**src/rtl/obstacle_scroller_pkg.sv**
```systemverilog
// Shared screen geometry, LFSR seed and scroller state encoding for the obstacle path.
package Constants;

  localparam int SCREEN_WIDTH   = 640;
  localparam int SCREEN_HEIGHT  = 480;
  localparam int OBSTACLE_WIDTH = 60;
  localparam int MAX_SPEED      = 6;

  localparam logic [8:0] LFSR_SEED = 9'h1A5;

  typedef enum logic [1:0] {
    IDLE,
    RESPAWN,
    SCROLL
  } obstacle_state_t;

endpackage

```
**src/rtl/obstacle_scroller_lfsr9.sv**
```systemverilog
// 9-bit Fibonacci LFSR, x^9+x^5+1, free-running from a fixed nonzero seed.
module lfsr9
  import Constants::*;
(
  input  logic       clk,
  input  logic       reset_n,
  output logic [8:0] out
);

  // NOTE: sequential state uses non-blocking assignments so every register samples pre-edge values.
  always_ff @(posedge clk or negedge reset_n) begin
    if (!reset_n) begin
      out <= LFSR_SEED;
    end else begin
      out <= {out[7:0], out[8] ^ out[4]};
    end
  end

endmodule

```
**src/rtl/obstacle_scroller.sv**
```systemverilog
// Scrolling pipe obstacle: respawns with a pseudo-random gap, scrolls left, flags bird pass.
// Optional build macro OBSTACLE_SPEEDUP_EN raises the scroll speed every 8 passes.
module obstacle_scroller
  import Constants::*;
#(
  parameter int GAP_SIZE = 120,
  parameter int MIN_PIPE = 40,
  parameter int SPEED    = 2,
  parameter int BIRD_X   = 100
) (
  input  logic       clk,
  input  logic       reset_n,
  input  logic       frame_tick,
  input  logic       enable,
  input  logic       restart,
  output logic [9:0] x,
  output logic [8:0] yBot,
  output logic [8:0] yTop,
  output logic       active,
  output logic       passed
);

  localparam int RANGE = SCREEN_HEIGHT - GAP_SIZE - 2 * MIN_PIPE;
  localparam int OPEN  = SCREEN_HEIGHT - GAP_SIZE;

  localparam logic [9:0] X_PARK = 10'(SCREEN_WIDTH);
  localparam logic [8:0] Y_PARK = 9'(OPEN / 2);

  if (RANGE < 256 || RANGE > 511) begin : g_range_check
    $error("obstacle_scroller: gap RANGE must lie in [256,511]");
  end

  obstacle_state_t state;
  logic [8:0]      lfsr;
  logic [2:0]      spd;
  logic [8:0]      r;
  logic [8:0]      top_next;
  logic [8:0]      bot_next;
  logic [9:0]      x_dec;
  logic            can_step;
  logic            will_pass;
  logic            pass_event;

  lfsr9 u_lfsr (
    .clk     (clk),
    .reset_n (reset_n),
    .out     (lfsr)
  );

  // A single conditional subtract folds the 9-bit LFSR range onto [0, RANGE).
  always_comb begin
    // NOTE: give r its default first so no latch is inferred on the untaken branch.
    r = lfsr;
    if (r >= 9'(RANGE)) r = r - 9'(RANGE);
    top_next = 9'(MIN_PIPE) + r;
    bot_next = 9'(OPEN) - top_next;
  end

  assign x_dec      = x - {7'b0, spd};
  assign can_step   = (x >= {7'b0, spd});
  assign will_pass  = (({1'b0, x} + 11'(OBSTACLE_WIDTH)) >= 11'(BIRD_X)) &&
                      (({1'b0, x_dec} + 11'(OBSTACLE_WIDTH)) < 11'(BIRD_X));
  assign pass_event = !restart && (state == SCROLL) && enable && frame_tick &&
                      can_step && will_pass;

  always_ff @(posedge clk or negedge reset_n) begin
    if (!reset_n) begin
      state  <= IDLE;
      x      <= X_PARK;
      yTop   <= Y_PARK;
      yBot   <= Y_PARK;
      active <= 1'b0;
      passed <= 1'b0;
    end else begin
      passed <= pass_event;
      if (restart) begin
        state  <= IDLE;
        x      <= X_PARK;
        yTop   <= Y_PARK;
        yBot   <= Y_PARK;
        active <= 1'b0;
      end else begin
        case (state)
          IDLE: begin
            if (enable) begin
              state  <= RESPAWN;
              active <= 1'b1;
            end
          end
          RESPAWN: begin
            x     <= X_PARK;
            yTop  <= top_next;
            yBot  <= bot_next;
            state <= SCROLL;
          end
          SCROLL: begin
            if (enable && frame_tick) begin
              if (can_step) x <= x_dec;
              else          state <= RESPAWN;
            end
          end
          default: begin
            state  <= IDLE;
            active <= 1'b0;
          end
        endcase
      end
    end
  end

`ifdef OBSTACLE_SPEEDUP_EN
  logic [2:0] pass_cnt;

  // The counter wraps every 8 passes; each wrap bumps the speed up to the cap.
  always_ff @(posedge clk or negedge reset_n) begin
    if (!reset_n) begin
      pass_cnt <= 3'd0;
      spd      <= 3'(SPEED);
    end else if (restart) begin
      pass_cnt <= 3'd0;
      spd      <= 3'(SPEED);
    end else if (pass_event) begin
      pass_cnt <= pass_cnt + 3'd1;
      if (pass_cnt == 3'd7 && spd < 3'(MAX_SPEED)) spd <= spd + 3'd1;
    end
  end
`else
  assign spd = 3'(SPEED);
`endif

endmodule

```
**config.mk**
```make
export PLATFORM = asap7
export DESIGN_NAME = obstacle_scroller
export DESIGN_NICKNAME = d
export VERILOG_FILES = /design/src/rtl/obstacle_scroller_pkg.sv /design/src/rtl/obstacle_scroller_lfsr9.sv /design/src/rtl/obstacle_scroller.sv
export SDC_FILE = /design/constraint.sdc
export NUM_CORES = 1
export LEC_CHECK = 0
export BUFFER_PORTS_ARGS = -buffer_cell BUFx2_ASAP7_75t_R
export CAP_MARGIN = 5
export CORE_MARGIN = 2.5
export CORE_UTILIZATION = 50
export CORNER = TC
export DETAILED_ROUTE_END_ITERATION = 12
export GPL_ROUTABILITY_DRIVEN = 0
export HOLD_SLACK_MARGIN = 2.0
export PLACE_DENSITY_LB_ADDON = 0.08
export SLEW_MARGIN = 20
export SYNTH_ARGS = -nofsm -noshare
export SYNTH_HDL_FRONTEND = slang
export SYNTH_SLANG_ARGS = --single-unit
```
**constraint.sdc**
```tcl
# times in ps, capacitances in fF
create_clock -name clk -period 260 [get_ports clk]
set_input_delay 26 -clock clk [delete_from_list [all_inputs] [get_ports clk]]
set_output_delay 26 -clock clk [all_outputs]
set_load 2 [all_outputs]
```
==> results.json <==
{
  "dr_wl_m3_um": 276,
  "multiInputGateArea_sq_um": 13.5,
  "wire_per_inst_um": 1.72,
  "worstPathRequired_ps": 313,
  "path_max_fanout": 9,
  "synthTopCellsByArea": "DFFASRHQNx1 (47%), INVx1 (5.7%), AO22x1 (3.7%)",
  "grt_usage_pct": 4.58,
  "tns_ps": 0,
  "leakage_nw": 32.1,
  "synth_cell_type_count": 38,
  "yosysTopAreaCellShare_pct": 46.7,
  "synthCells": 211,
  "maxCapViolations": 0,
  "m2_length_um": 248,
  "timing.rr.start": "u_lfsr.out[3]$_DFF_PN0_",
  "clkPwrFrac_pct": 38.3,
  "fin_nets": 306,
  "drive_gt1_share_pct": 34.1,
  "syn_avg_cell_area_sq_um": 0.150,
  "hpwl_um": 481,
  "synthToLayoutAreaGrowth_pct": 23.1,
  "grt_pass1_vias": 2075,
  "ff_latch_area_sq_um": 14.8,
  "p_sw_mw": 0.0941,
  "min_period_ps": 251,
  "holdWs_ps": 6.99,
  "dr.max_layer_used": "M5",
  "critPathArrivalTime_ps": 304,
  "worstHoldStart": "enable",
  "insertion_delay_ps": 55,
  "routed-wl-m4_um": 65,
  "dr.pass1.iters": 2,
  "grt_pass1_wl_um": 1000,
  "synth_flop_cell": "DFFASRHQNx1",
  "p_per_area_nw_per_um2": 7360,
  "relSlewSlack_pct": 75.8,
  "cp_top_family": "compound AO/OA/AOI/OAI gates",
  "critPathSlowestCell": "DFFASRHQNx1",
  "clockRootBuffer": "BUFx2",
  "comb_power_share_pct": 18.0,
  "vias": 2195,
  "yosys-top-cells-count": "INVx1 (41), DFFASRHQNx1 (39), AO21x1 (11)",
  "cts_buffer_depth": 2,
  "diodes": 0,
  "finalSetupViolations": 0,
  "via_per_inst": 6.13,
  "ant_nets": 0,
  "finalHoldViolations": 0,
  "vdd_drop_max_mv": 2.22,
  "skew_ps": 5.96,
  "critPathLaunch": "u_lfsr.out[3]$_DFF_PN0_",
  "ios": 35,
  "drc": 0,
  "synth_most_common_cell": "INVx1",
  "min_path_type": "primary input to flip-flop",
  "io_buffers": 33,
  "grt_max_degree": 40,
  "fp.dieW_um": 13.0,
  "status": "finished, final reports clean",
  "cts_sinks": 39,
  "crit_type": "flip-flop to flip-flop",
  "p_seq_share_pct": 43.8,
  "htreeDepth": 2,
  "nFillCells": 348,
  "drt-total-wl_um": 615,
  "drtIter0Drc": 58,
  "post_cts_resized": 0,
  "crit_path_max_incr_delay_ps": 96,
  "switching_share_pct": 32.8,
  "drv_slew": 0,
  "yosysSeqAreaShare_pct": 46.7,
  "endpoint_kind": "flip-flop",
  "row_count": 28,
  "start_util_pct": 53.1,
  "synth_top_cell_by_area": "DFFASRHQNx1",
  "grt-ovfl-total": 0,
  "syn_area_sq_um": 31.6,
  "clk_pin_slew_ps": 37,
  "cts_buffers": 5,
  "die_area_sq_um": 168,
  "start_kind": "flip-flop",
  "utilization_pct": 65.3,
  "coreArea_sq_um": 59.6,
  "path_cells": "OAI21x1 -> AOI21x1 -> OR3x2 -> OA211x2 -> OA31x2",
  "rsz0062_at_grt": "no",
  "cts_tree": "done",
  "finalCritPeriodShare_pct": 96.6,
  "worst_slew_pin_slew_ps": 77.6,
  "max_freq_mhz": 3980,
  "ys_ff_latch": 39,
  "fp.dieH_um": 13.0,
  "p_int_mw": 0.192,
  "yosysWarnings": 1,
  "async_flop_share_pct": 100,
  "cp_num_buf_inv": 0
}
-- kinds of logic (layout without fill, tap and decap cells) --
logic type,after synthesis,in the layout,synth area share (%)
AO/OA/AOI/OAI,60,60,22.6
buffers and inverters,54,107,10.5
AND/OR/NAND/NOR,46,46,14.7
flip-flops,39,39,46.7
XOR/XNOR,10,10,5.16
other,2,40,0.276
-- path summary, 6_finish.rpt --
kind / end / slack [ps] / cells after the start
min in group asynchronous: x[5]$_DFFE_PN0P_ / 12 / 4
worst min register to register: yTop[4]$_DFFE_PN1P_ / 55 / 1
worst max register to register: yBot[7]$_DFFE_PN1P_ / 9 / 5
worst max-delay path: yBot[7]$_DFFE_PN1P_ / 9 / 5
max in group asynchronous: u_lfsr.out[5]$_DFF_PN1_ / 199 / 4
worst min-delay path: state[0]$_DFFE_PN0P_ / 7 / 3
-- worst register-to-register path: stages, from the launching register on --
cell and delay, ps:
DFFASRHQNx1 96, OAI21x1 26, AOI21x1 19, OR3x2 44
OA211x2 41, OA31x2 24
-- final cells by class --
class                           instances  area share [%]
Sequential cell                        39            38.0
Tap cell                               56            4.19
Timing Repair Buffer                   58            12.1
Tie cell                               40            4.49
Clock buffer                            7            1.91
Inverter                               41            4.61
Multi-Input combinational cell        116            34.6
Clock inverter                          1           0.187
-- cells in the final DEF, fill, tap and decap left out, types with 3 or more instances in the layout --
cell type	instances
AND2x2	10
AND3x1	9
AND4x1	3
AO21x1	11
AO22x1	9
AO32x1	7
AOI21x1	4
AOI22x1	6
BUFx2	42
BUFx3	19
DFFASRHQNx1	39
INVx1	41
NAND2x1	5
OA21x2	7
OAI21x1	9
OAI22x1	3
OR2x2	3
OR3x1	5
TIEHIx1	39
XNOR2x2	6
-- registers in the layout, summed over array words and instances (netlist names) --
register / cells
x: 9
yTop: 8
active: 1
state: 2
yBot: 9
passed: 1
u_lfsr.out: 9
-- timing repair --
action	in CTS	in global routing
setup buffers	0	0
endpoints found under the hold margin	40	0
hold buffers	4	0
-- stage by stage --
| step | std cells | cell area [sq um] | power, mW | worst slack [ps] |
|---|---|---|---|---|
| 6_report | 358 | 38.9 | 0.287 | 8.90 |
| 5_1_grt | 358 | 38.9 | 0.297 | 0.960 |
| 4_1_cts | 358 | 38.9 | 0.289 | 9.13 |
| 3_5_place_dp | 346 | 37.8 | 0.181 | 11.4 |
| 3_3_place_gp | 346 | 37.8 | 0.180 | 13.2 |
| 2_1_floorplan | 249 | 33.3 | 0.164 | 12.3 |
-- power groups by stage --
stage	Sequential, mW	Combinational [mW]	Clock [mW]
floorplan	0.130	0.0340	0
global placement	0.130	0.0505	0
detailed placement	0.130	0.0508	0
CTS	0.125	0.0519	0.112
global route	0.126	0.0549	0.116
finish	0.125	0.0514	0.110
-- per-layer routing --
layer  up-vias  track usage, %
M1         844               -
M2        1225            10.8
M3         104            8.25
M4          22            2.14
M5           0            1.26
M6           0               0
M7           -               0
Power figures use the tool's default switching activity.
